==> src/rtl/demux1_8_tdm_if.sv <==
// Signal bundle for the receive side of the 8:1 TDM link.
// The master drives the serial stream; the slave (the demultiplexer) returns the frame outputs.
interface demux1_8_tdm_if #(
  parameter int unsigned WIDTH = 1
);
  logic [WIDTH-1:0] din;
  logic             din_valid;
  logic             sync;
  logic [WIDTH-1:0] y0;
  logic [WIDTH-1:0] y1;
  logic [WIDTH-1:0] y2;
  logic [WIDTH-1:0] y3;
  logic [WIDTH-1:0] y4;
  logic [WIDTH-1:0] y5;
  logic [WIDTH-1:0] y6;
  logic [WIDTH-1:0] y7;
  logic             frame_valid;
  logic             locked;
  logic [2:0]       slot;
  logic             sync_err;

  modport master (
    output din, din_valid, sync,
    input  y0, y1, y2, y3, y4, y5, y6, y7, frame_valid, locked, slot, sync_err
  );

  modport slave (
    input  din, din_valid, sync,
    output y0, y1, y2, y3, y4, y5, y6, y7, frame_valid, locked, slot, sync_err
  );
endinterface

==> src/rtl/demux1_8_tdm.sv <==
// 1:8 TDM demultiplexer: aligns to the frame using sync, stages the 8 slots,
// and publishes each completed frame on registered parallel outputs.
module demux1_8_tdm #(
  parameter int unsigned WIDTH = 1
) (
  input  logic           clk,
  input  logic           rst,
  demux1_8_tdm_if.slave  bus
);

  typedef enum logic {HUNT, LOCKED} state_t;

  state_t           state, state_nxt;
  logic [2:0]       slot_q, slot_nxt;
  logic [WIDTH-1:0] st [8];
  logic [WIDTH-1:0] y  [8];
  logic             fv_q, err_q;

  logic             accept, restart;
  logic [2:0]       wr_idx;
  logic             frame_done, err_set;

  // A sync in HUNT and a sync at a non-zero slot both restart the frame at slot 0.
  assign accept  = bus.din_valid && ((state == LOCKED) || bus.sync);
  assign restart = bus.din_valid && bus.sync && ((state == HUNT) || (slot_q != 3'd0));

  always_ff @(posedge clk or posedge rst) begin
    if (rst) begin
      state  <= HUNT;
      slot_q <= '0;
    end else begin
      state  <= state_nxt;
      slot_q <= slot_nxt;
    end
  end

  always_comb begin
    state_nxt = state;
    slot_nxt  = slot_q;
    if (accept) begin
      state_nxt = LOCKED;
      slot_nxt  = restart ? 3'd1 : slot_q + 3'd1;
    end
  end

  always_comb begin
    wr_idx     = restart ? 3'd0 : slot_q;
    frame_done = accept && !restart && (slot_q == 3'd7);
    err_set    = restart && (state == LOCKED);
  end

  always_ff @(posedge clk or posedge rst) begin
    if (rst) begin
      for (int unsigned i = 0; i < 8; i++) begin
        st[i] <= '0;
        y[i]  <= '0;
      end
      fv_q  <= 1'b0;
      err_q <= 1'b0;
    end else begin
      for (int unsigned i = 0; i < 8; i++) begin
        if (accept && (wr_idx == 3'(i))) st[i] <= bus.din;
      end
      // Slot 7 bypasses staging so the whole frame lands on y in one edge.
      if (frame_done) begin
        for (int unsigned i = 0; i < 7; i++) y[i] <= st[i];
        y[7] <= bus.din;
      end
      fv_q  <= frame_done;
      err_q <= err_set;
    end
  end

  assign bus.y0          = y[0];
  assign bus.y1          = y[1];
  assign bus.y2          = y[2];
  assign bus.y3          = y[3];
  assign bus.y4          = y[4];
  assign bus.y5          = y[5];
  assign bus.y6          = y[6];
  assign bus.y7          = y[7];
  assign bus.frame_valid = fv_q;
  assign bus.sync_err    = err_q;
  assign bus.locked      = (state == LOCKED);
  assign bus.slot        = slot_q;

endmodule
==> src/flat_wrapper.sv <==
// flat-port wrapper written by rule: the top's interface ports become plain ports
module demux1_8_tdm_flat 
#(
  parameter int unsigned WIDTH = 1
)
  (clk, rst, bus_din, bus_din_valid, bus_sync, bus_y0, bus_y1, bus_y2, bus_y3, bus_y4, bus_y5, bus_y6, bus_y7, bus_frame_valid, bus_locked, bus_slot, bus_sync_err);
  demux1_8_tdm_if #(.WIDTH(WIDTH)) bus_i ();
  input  logic clk;
  input  logic rst;
  input wire logic [$bits(bus_i.din)-1:0] bus_din;
  input wire logic [$bits(bus_i.din_valid)-1:0] bus_din_valid;
  input wire logic [$bits(bus_i.sync)-1:0] bus_sync;
  output wire logic [$bits(bus_i.y0)-1:0] bus_y0;
  output wire logic [$bits(bus_i.y1)-1:0] bus_y1;
  output wire logic [$bits(bus_i.y2)-1:0] bus_y2;
  output wire logic [$bits(bus_i.y3)-1:0] bus_y3;
  output wire logic [$bits(bus_i.y4)-1:0] bus_y4;
  output wire logic [$bits(bus_i.y5)-1:0] bus_y5;
  output wire logic [$bits(bus_i.y6)-1:0] bus_y6;
  output wire logic [$bits(bus_i.y7)-1:0] bus_y7;
  output wire logic [$bits(bus_i.frame_valid)-1:0] bus_frame_valid;
  output wire logic [$bits(bus_i.locked)-1:0] bus_locked;
  output wire logic [$bits(bus_i.slot)-1:0] bus_slot;
  output wire logic [$bits(bus_i.sync_err)-1:0] bus_sync_err;
  assign bus_i.din = bus_din;
  assign bus_i.din_valid = bus_din_valid;
  assign bus_i.sync = bus_sync;
  assign bus_y0 = bus_i.y0;
  assign bus_y1 = bus_i.y1;
  assign bus_y2 = bus_i.y2;
  assign bus_y3 = bus_i.y3;
  assign bus_y4 = bus_i.y4;
  assign bus_y5 = bus_i.y5;
  assign bus_y6 = bus_i.y6;
  assign bus_y7 = bus_i.y7;
  assign bus_frame_valid = bus_i.frame_valid;
  assign bus_locked = bus_i.locked;
  assign bus_slot = bus_i.slot;
  assign bus_sync_err = bus_i.sync_err;
  demux1_8_tdm #(.WIDTH(WIDTH)) u_core (.clk(clk), .rst(rst), .bus(bus_i));
endmodule
==> config.mk <==
export PLATFORM = asap7
export DESIGN_NAME = demux1_8_tdm_flat
export DESIGN_NICKNAME = d
export VERILOG_FILES = /design/src/rtl/demux1_8_tdm_if.sv /design/src/rtl/demux1_8_tdm.sv /design/src/flat_wrapper.sv
export SDC_FILE = /design/constraint.sdc
export NUM_CORES = 1
export LEC_CHECK = 0
export BUFFER_PORTS_ARGS = -buffer_cell BUFx2_ASAP7_75t_R
export CORE_MARGIN = 1
export CORE_UTILIZATION = 50
export CORNER = WC
export CTS_CLUSTER_DIAMETER = 5
export CTS_CLUSTER_SIZE = 16
export DETAILED_ROUTE_END_ITERATION = 10
export PLACE_DENSITY = 0.76
export SLEW_MARGIN = 30
export SYNTH_ARGS = -nofsm -noshare
export SYNTH_HDL_FRONTEND = slang
export SYNTH_SLANG_ARGS = --single-unit
==> constraint.sdc <==
# times in ps, capacitances in fF
create_clock -name clk -period 330 [get_ports clk]
set_input_delay 33 -clock clk [delete_from_list [all_inputs] [get_ports clk]]
set_output_delay 33 -clock clk [all_outputs]
set_load 2 [all_outputs]
Yosys cells after proc, flatten, opt, wreduce, memory -nomap -nowiden. Index checks and enable logic that the tools add are counted.

Bits in registers: 21. Bits in latches: 0. RAM bits: 0. Bits in read-only memories: 0. Bits of input ports: 5. Output and inout port bits: 14. Word-level logic and storage cells: 48. Memories kept: 0.

Add/sub/neg operators: 1. $mul: 0. Divide/modulo/power cells: 0. $lt $le $gt $ge: 0. Equal/unequal tests: 7. Shifts and indexed selects: 0. Multiplexer cells: 2. Bitwise logic cells: 1. Reduce and logical (&&, ||, !) cells: 18.

Operators with widths (count): logical AND 1 bit (13); == test 3 bit, second input constant (4); == test 3 x 2 -> 1 bit, second input constant (2); 2-to-1 mux 3 bit (2); adder 3 x 1 -> 3 bit, second input constant (1); == test 3 x 1 -> 1 bit, second input constant (1); zero test 3 bit (1); nonzero test 3 bit (1); logical OR 1 bit (2); zero test 1 bit (1); inverter 1 bit (1).

Logic depth before layout (Yosys ltp). Gate-level depths: netlist of the first run.

Word-level depth: 6. Gate-level depth with buffers: 6. Mapped depth without buffers: 4.

Least setup slack after synthesis of the first run. Ideal clock, no wire load.

Path type: register to register. Start: register u_core.slot_q[0], in the netlist u_core.bus.slot[0]. End: register u_core.y (netlist bit u_core.bus.y1). Library setup time: 34.0 ps. Arrival: 340.6 ps. Required time: 296.0 ps. Path slack: -44.6 ps. Stages on the path, launching flop included: 7. Path buffers: 2. Clock period less this slack: 374.6 ps. Path through: DFFASRHQNx1 -> BUFx6f -> OR2x2 -> OR5x1 -> BUFx6f -> NAND2x1 -> OA21x2.

Longest elaborated chain between the ends: 6. Elaborated cells between the ends (all ways): 7. Those cells by class: eq/ne: 1; reduce/logical: 6.

Ends and longest elaborated chain: start: declaration (line demux1_8_tdm.sv:14) `logic [2:0] slot_q, slot_nxt;`; start signal: assignment (line demux1_8_tdm.sv:33) `slot_q <= slot_nxt;`; nonzero test 3 bit (line demux1_8_tdm.sv:25) `assign restart = bus.din_valid && bus.sync && ((state == HUNT) || (slot_q != 3'd0));`; logical OR 1 bit (line demux1_8_tdm.sv:25); logical AND 1 bit (line demux1_8_tdm.sv:25); zero test 1 bit (line demux1_8_tdm.sv:48) `frame_done = accept && !restart && (slot_q == 3'd7);`; logical AND 1 bit (line demux1_8_tdm.sv:48); logical AND 1 bit (*) (line demux1_8_tdm.sv:48); end: declaration (line demux1_8_tdm.sv:16) `logic [WIDTH-1:0] y [8];`.

Every way passes the cells marked *; elsewhere a longest branch is shown, timed or not. A chain may end at the register's enable or synchronous reset.

Worst setup path in the final report of the first run.
Start: register u_core.state, in the netlist u_core.bus.locked. End: register u_core.slot_q[2], in the netlist u_core.bus.slot[2].

Longest elaborated chain between the ends: 4. Elaborated cells between the ends (all ways): 6. Those cells by class: mux: 1; bitwise: 1; reduce/logical: 4.

Ends and longest elaborated chain: start: declaration (line demux1_8_tdm.sv:13) `state_t state, state_nxt;`; start signal: assignment (line demux1_8_tdm.sv:32) `state <= state_nxt;`; inverter 1 bit (line demux1_8_tdm.sv:25); logical OR 1 bit (line demux1_8_tdm.sv:25); logical AND 1 bit (line demux1_8_tdm.sv:25); 2-to-1 mux 3 bit (line demux1_8_tdm.sv:42) `slot_nxt = restart ? 3'd1 : slot_q + 3'd1;`.

Parallel ways exist; a longest one is shown, timed or not.

==> results of run 1 <==
## repair_timing
item	4_1_cts	5_1_grt
hold endpoints to repair	8	1
resized for setup	6	14
setup buffers	3	1
pin swaps	3	2
hold buffers	1	1
setup endpoints to repair	13	20
## power groups by stage
| stage | logic (mW) | clock network, mW | registers [mW] |
|---|---|---|---|
| 2_1_floorplan | 0.0846 | 0 | 0.105 |
| 3_3_place_gp | 0.104 | 0 | 0.108 |
| 3_5_place_dp | 0.106 | 0 | 0.108 |
| 4_1_cts | 0.108 | 0.0355 | 0.106 |
| 5_1_grt | 0.116 | 0.0370 | 0.107 |
| 6_report | 0.110 | 0.0350 | 0.106 |
## per-layer routing
metal	GRT usage	part of all wire
M7	0	0
M6	0	0
M5	0.0231	0.026
M4	0.0198	0.097
M3	0.126	0.51
M2	0.127	0.36
## worst paths after layout
| check | from | end | slack (ps) |
|---|---|---|---|
| setup / recovery | u_core.bus.locked | u_core.bus.slot[2] | -20 |
| hold / removal | bus_sync | u_core.bus.locked | 3 |
| setup reg to reg | u_core.bus.locked | u_core.bus.slot[2] | -20 |
| hold reg to reg | u_core.st[3] | u_core.bus.y4 | 80 |
| max in group asynchronous | rst | u_core.st[4] | 216 |
| min in group asynchronous | rst | u_core.bus.y5 | 5 |
## kinds of logic after synthesis
family,count (synthesis),share of synthesized area
buffers and inverters,31,0.113
other,1,0.00273
flip-flops,21,0.498
AND/OR/NAND/NOR,36,0.230
AO/OA/AOI/OAI,23,0.157
## layout make-up
type / count / area [µm²] / area share
tap: 40 / 1.17 / 0.0560
inverter: 24 / 1.15 / 0.0553
timing repair buffer: 35 / 3.03 / 0.146
tie: 21 / 0.919 / 0.0441
sequential: 21 / 7.96 / 0.382
multi-input combinational: 59 / 6.18 / 0.297
clock buffer: 4 / 0.423 / 0.0203
## metrics by stage
stage | hold WS, ps | utilization | std cells | cell area (µm²) | power (mW)
final | 2.90 | 0.687 | 204 | 20.8 | 0.251
after detailed placement | 68.5 | 0.648 | 195 | 19.7 | 0.214
after global routing | 0.303 | 0.687 | 204 | 20.8 | 0.260
after CTS | 0.510 | 0.675 | 203 | 20.5 | 0.249
after floorplan | 47.8 | - | 132 | 16.9 | 0.189
after global placement | 67.6 | 0.648 | 195 | 19.7 | 0.212
## state kept, by name (all words and copies together), names as in the netlist
signal,cells
u_core.bus.y6,1
u_core.bus.sync_err,1
u_core.bus.y0,1
u_core.bus.y3,1
u_core.bus.y2,1
u_core.bus.y5,1
u_core.bus.y1,1
u_core.bus.y4,1
u_core.bus.frame_valid,1
u_core.st,7
u_core.bus.locked,1
u_core.bus.slot,3
u_core.bus.y7,1
## critical path, cell delays in order, from the launching register on
cell and delay [ps]:
DFFASRHQNx1_ASAP7_75t_R 108, BUFx3_ASAP7_75t_R 40, OR3x1_ASAP7_75t_R 45, OR4x1_ASAP7_75t_R 64
OA211x2_ASAP7_75t_R 60, INVx1_ASAP7_75t_R 14
## layout by cell type (no fill, tap or decap), types with 4 or more instances in the layout
cell type                 n
AND2x4_ASAP7_75t_R        4
AOI21x1_ASAP7_75t_R       6
BUFx2_ASAP7_75t_R        25
BUFx3_ASAP7_75t_R         8
BUFx6f_ASAP7_75t_R        5
DFFASRHQNx1_ASAP7_75t_R  21
INVx1_ASAP7_75t_R        20
NAND2x1_ASAP7_75t_R      10
OA21x2_ASAP7_75t_R       10
OR4x1_ASAP7_75t_R         4
TIEHIx1_ASAP7_75t_R      21
==> results by stage, run 1 <==
Yosys:
- A synthesized cell averages 0.143 µm².
- In the synthesized netlist, the cells that appear most often are INVx1_ASAP7_75t_R, DFFASRHQNx1_ASAP7_75t_R, NAND2x1_ASAP7_75t_R, OA21x2_ASAP7_75t_R, AOI21x1_ASAP7_75t_R.
- The area share of the largest cell type after synthesis is 0.498.
- By area the synthesized netlist is led by DFFASRHQNx1_ASAP7_75t_R, OA21x2_ASAP7_75t_R, INVx1_ASAP7_75t_R.
- The part of the Yosys area used for sequential elements is 0.498.
- The number of unique standard cell types used by synthesis is 24.
- The commonest register cell after synthesis is DFFASRHQNx1_ASAP7_75t_R.
- The number of synthesized register bits is 21.
- The gate count after technology mapping is 112.
- After synthesis the cells add up to 16.0 µm².
- The largest total area in the synthesized netlist belongs to DFFASRHQNx1_ASAP7_75t_R.
- Counting flops with an async set or reset pin after synthesis yields a share of 1.00.
- For this run, the number of Yosys warnings is 1.
- Yosys instantiated no cell more often than INVx1_ASAP7_75t_R.

Clocking:
- The buffer levels on the longest clock path is 2.
- The cell at the root of the clock tree is BUFx2_ASAP7_75t_R.
- The TritonCTS clock tree is done.
- The number of clock sinks seen by CTS is 21.
- In this run the number of H-tree levels came out at 1.
- Clock tree synthesis inserted a total of 3 buffers.
- The clock-pin slew of the registers on the worst-case setup and hold paths is 55 ps.
- At the later pin of the worst-skew pair, clock insertion delay measures 70 ps.

Timing:
- The hold violation total from the final report is 0.
- For the pin with the worst max-slew slack, the measured transition is 119 ps.
- The number of max-slew violations in the final report is 0.
- Dividing the final minimum period by the clock period gives 1.06.
- Setup repair after global routing could not meet its margin everywhere.
- The maximum clock frequency is 2850 MHz.
- The worst max-slew margin expressed relative to the limit is 0.628.
- The final worst clock skew is 6.58 ps.
- Adding up every negative setup slack in the final design gives -123 ps.
- The final critical path time including I/O delays and setup is 350 ps.
- The smallest setup slack after layout is -20.3 ps.
- Setup violations remaining at the end of the flow were counted as 11.

Drt:
- The M4 wirelength from detailed routing is 26 µm.
- Summed over all nets, wire length on M3 after detailed routing comes to 137 µm.
- Using the TritonRoute via totals, the vias-per-cell ratio works out to 5.58.
- The number of remaining DRC errors is 0.
- Before antenna repair, the detailed router went through 2 iterations.
- The count of nets left with antenna violations once routing finished came out at 0.
- The total wire length is 269 µm.
- The starting DRC count in detailed routing is 17.
- The total via count after detailed routing is 1138.
- The routed wirelength normalized by instance count is 1.32 µm.
- The wire length the detailed router placed on M2 is 97 µm.

Layout:
- 0 antenna diodes ended up in the layout.
- The relative area change from synthesis to final layout is 30.3%.
- The number of nets in the layout is 170.
- In the final layout, the share of cells above drive strength 1 is 0.396.
- Fill cells in the final layout number 164.

Worst setup path:
- The kind of end point of the critical path is a register.
- The type of the worst setup path is register to register.
- The worst setup path is launched from a register.
- The maximum net fanout on the critical path is 3.
- For the worst flop-to-flop path, the logic depth is 5.
- Data on the critical path arrives at its endpoint at 401 ps.
- The required time at the endpoint of the critical path is 380 ps.

Job:
- The number of max-cap violations is 0.

Power:
- Of the total power, combinational logic draws 0.439.
- The share of total power dissipated in sequential elements is 0.422.
- Cell internal power was estimated by the tool at 0.166 mW.
- The maximum vdd ir drop is 0.00622 V.
- The static leakage is 212 nW.
- The total power divided by cell area is 12000 mW/mm².
- Summed over all nets, the switching power comes to 0.0843 mW.
- Of the total power, the clock network draws 0.140.
- Of the total power, the share spent switching nets is 0.336.

GRT:
- The remaining global-route overflow is 0.
- The number of global-route vias before repair came to 1040.
- For this run, the total global-route usage over all layers was measured as 0.0605.
- Entering global routing, the biggest net connects 14 pins.
- The first global-routing pass estimated 463 µm of wire.

Die:
- The die is 7.66 µm wide.
- The number of rows in the core area is 20.
- The floorplan core area is 30.3 µm².
- In this run the count of I/O pins placed on the die edge is 19.
- The die covers 58.6 µm².
- The initial utilization of the core area, before any placement, comes to 0.527.
- The floorplan die height is 7.66 µm.

Place:
- The detailed placement HPWL is 206 µm.
- Port buffering added 18 buffers.
- At the end of routability-driven placement, the weighted congestion stood at 0.489.
- At the placement stage, the worst setup path has a slack of -3.97 ps.

Outcome:
- The final reports fail on setup timing.
- The flow ran to the end, but the final reports show violations.

Min path:
- The worst hold path passes through 2 cells.
- The worst hold path class is input port to register.
Note: power is estimated with default switching activity, not from simulation.
==> run 2, diff against run 1 <==
Settings changed: CORE_UTILIZATION 50 to 60, PLACE_DENSITY 0.76 to 0.85.
Clock period 330 ps to 430 ps, I/O delays scaled along.
==> run 2 against run 1 <==
The run now ends clean. Cell count fell by 7.8%. Sequential power fell by 22%. Combinational power fell by 30%. Clock power fell by 42%. Largest power group is now registers.
==> results by stage, run 2 (same netlist as run 1, synthesis figures left out) <==
Layout:
- The share of cells above drive strength 1 is 0.342.
- The register containing the most flip-flops in the final layout is u_core.st.
- 0 antenna diodes ended up in the layout.
- The number of fill cells is 144.
- The number of flip-flops in the largest register is 7.
- In the layout the commonest cells are BUFx2_ASAP7_75t_R, INVx1_ASAP7_75t_R, DFFASRHQNx1_ASAP7_75t_R, TIEHIx1_ASAP7_75t_R.
- The filler-free cell count of the finished design is 188.
- In the final layout, the multi-input gates occupy 6.20 µm².
- The number of nets in the layout is 158.
- The share of the core filled with cells is 0.769.
- The most common cell after layout, fill and taps aside is BUFx2_ASAP7_75t_R.
- Compared with the post-synthesis result, the final layout area differs by 19.9%.
- The storage element area is 7.96 µm².

Drt:
- The M4 wirelength from detailed routing is 22 µm.
- The routed wirelength normalized by instance count is 1.30 µm.
- For this run, the detailed router's first-pass iteration total came to 2.
- The wire length the detailed router placed on M2 is 87 µm.
- Once detail routing completed, the nets flagged for antenna violations numbered 0.
- The total via count after detailed routing is 1060.
- Dividing the detail-routed via count by the number of cells gives 5.64.
- For this block, the routed nets add up to 245 µm of wire.
- In this run, the number of DRC markers left after iteration 0 of detailed routing was 28.
- The number of remaining DRC errors is 0.
- The routed length on M3 is 129 µm.

Worst setup path:
- The type of the worst setup path is register to register.
- The kind of end point of the critical path is a register.
- The required time at the endpoint of the critical path is 479 ps.
- The worst setup path endpoint is u_core.bus.y7.
- The number of cells on the worst reg-to-reg path is 4.
- Of all nets on the critical path, the largest fanout is 12.
- The arrival time of the worst setup path is 457 ps.
- The launching point of the worst reg2reg path is u_core.bus.slot[0].
- Tracing the worst setup path back leads to its startpoint at u_core.bus.slot[0].
- The nature of the critical path startpoint is a register.
- For flop-to-flop paths, the worst setup slack is 22 ps.
- The worst register-to-register path ends at u_core.bus.y7.

Clocking:
- The number of CTS-inserted buffers is 3.
- The buffer levels on the longest clock path is 2.
- The number of clock sinks seen by CTS is 21.
- The CTS H-tree depth is 1.
- Clock latency on the worst-skew pair, taken at its later pin, is 69 ps.
- CTS placed an instance of BUFx2_ASAP7_75t_R at the clock tree root.
- The clock-pin slew of the registers on the worst-case setup and hold paths is 53 ps.
- TritonCTS built the clock tree.
- The post-CTS setup-driven buffer insertion count is 0.

Timing:
- The hold violation total from the final report is 0.
- The count of final setup violators is 0.
- Setup repair after global routing left no endpoint under its margin.
- The smallest setup slack after layout is 21.9 ps.
- The final critical path time including I/O delays and setup is 408 ps.
- The number of max-slew violations in the final report was 0.
- The worst max-slew margin expressed relative to the limit is 0.582.
- Derived from the worst setup path, the maximum achievable clock frequency is 2450 MHz.
- Setup total negative slack on the finished layout was measured at 0 ps.
- Clock skew on the completed layout was measured at 6.81 ps.
- At the pin with the least slew margin, the transition time is 134 ps.
- Dividing the final minimum period by the clock period gives 0.949.

Outcome:
- The run finished with clean final reports.

Die:
- The initial core utilization is 0.642.
- After floorplanning, the core was divided into 18 placement rows.
- The die footprint is 51.3 µm².
- In this run the count of I/O pins placed on the die edge is 19.
- The horizontal extent of the die is 7.16 µm.
- The floorplan core area is 24.9 µm².
- From bottom edge to top edge, the die measures 7.16 µm.

Power:
- The share of total power dissipated in sequential elements is 0.459.
- The internal power of the cells totals 0.117 mW.
- Of the total power, the clock network draws 0.112.
- The total power divided by cell area is 9350 mW/mm².
- The maximum vdd ir drop is 0.00437 V.
- The power share of the combinational group is 0.429.
- The analysis attributes to cell leakage a power of 169 nW.
- Total power for the finished layout comes to 0.179 mW.
- Of the total power, the share spent switching nets is 0.348.
- The switching power of the nets is 0.0624 mW.

GRT:
- The first-pass GRT wire length is 429 µm.
- The number of global-route vias before repair is 1046.
- The maximum number of pins on one net before global-route repair is 22.
- For this run, the total global-route usage over all layers was measured as 0.0648.
- After global routing the overflow that remains totals 0.

Place:
- The congestion estimate from routability-driven global placement came to 0.498.
- At the placement stage, the worst setup path has a slack of 2.62 ps.
- The wire-length estimate of the detail-placed layout is 196 µm.
- The quantity of I/O buffers inserted on ports is 18.
- The post-placement cell count is 183.

Job:
- The number of max-cap violations is 0.

Min path:
- The worst hold path belongs to the class input port to register.
- The cell depth of the worst min-delay path is 3.
==> run 2: cell count changes in the layout (fill, tap and decap cells not counted) <==
cell / before / now
OR5x2_ASAP7_75t_R: 0 / 1
BUFx6f_ASAP7_75t_R: 5 / 0
BUFx3_ASAP7_75t_R: 8 / 0
INVx3_ASAP7_75t_R: 1 / 0
OR5x1_ASAP7_75t_R: 2 / 1
BUFx2_ASAP7_75t_R: 25 / 27
INVx1_ASAP7_75t_R: 20 / 22
INVx4_ASAP7_75t_R: 1 / 0
BUFx10_ASAP7_75t_R: 1 / 0
==> run 2: final cells by class <==
cell class,count,share of cell area
flip-flops and latches,21,0.415
multi-input cells,59,0.323
repair buffers,23,0.0875
inverters,24,0.0563
well taps,36,0.0548
tie cells,21,0.0479
clock buffers,4,0.0152
==> run 2: worst min path at each step <==
stage / slack (ps) / to / start
final: 10 / u_core.st[7] / bus_din_valid
after CTS: 9 / u_core.st[7] / bus_din_valid
after global placement: 88 / u_core.bus.y6 / u_core.st[1]
after global routing: 6 / u_core.st[7] / bus_din_valid
after floorplan: 58 / u_core.st[4] / bus_din
after detailed placement: 84 / u_core.bus.y5 / rst
==> run 2: per-layer routing <==
layer,vias to the layer above,share of wire,global-route usage
M1,418,-,-
M7,-,0,0
M3,54,0.53,0.138
M5,0,0.029,0.0254
M6,0,0,0
M4,11,0.090,0.0223
M2,577,0.36,0.131
==> run 2: what timing repair did <==
item / 4_1_cts / 5_1_grt
gates resized for setup: 0 / 1
endpoints found under the setup margin: 0 / 1
hold buffers: 1 / 0
endpoints found under the hold margin: 21 / 0
==> run 2: stage by stage <==
stage               hold slack (ps)  area [µm²]
finish                         10.2        19.2
global route                   5.86        19.2
CTS                            8.55        19.2
detailed placement             84.0        18.8
global placement               88.2        18.8
floorplan                      57.8        16.9
==> run 2: critical path, stage by stage, from the launching register on <==
cell and delay, ps:
DFFASRHQNx1_ASAP7_75t_R 123, OR2x2_ASAP7_75t_R 48, OR5x2_ASAP7_75t_R 126, INVx2_ASAP7_75t_R 47
OA21x2_ASAP7_75t_R 43
==> run 2: power groups by stage <==
stage	Clock, mW	Sequential [mW]	Combinational [mW]
2_1_floorplan	0	0.0804	0.0649
3_3_place_gp	0	0.0835	0.0755
3_5_place_dp	0	0.0840	0.0769
4_1_cts	0.0205	0.0825	0.0774
5_1_grt	0.0218	0.0834	0.0811
6_report	0.0202	0.0823	0.0769
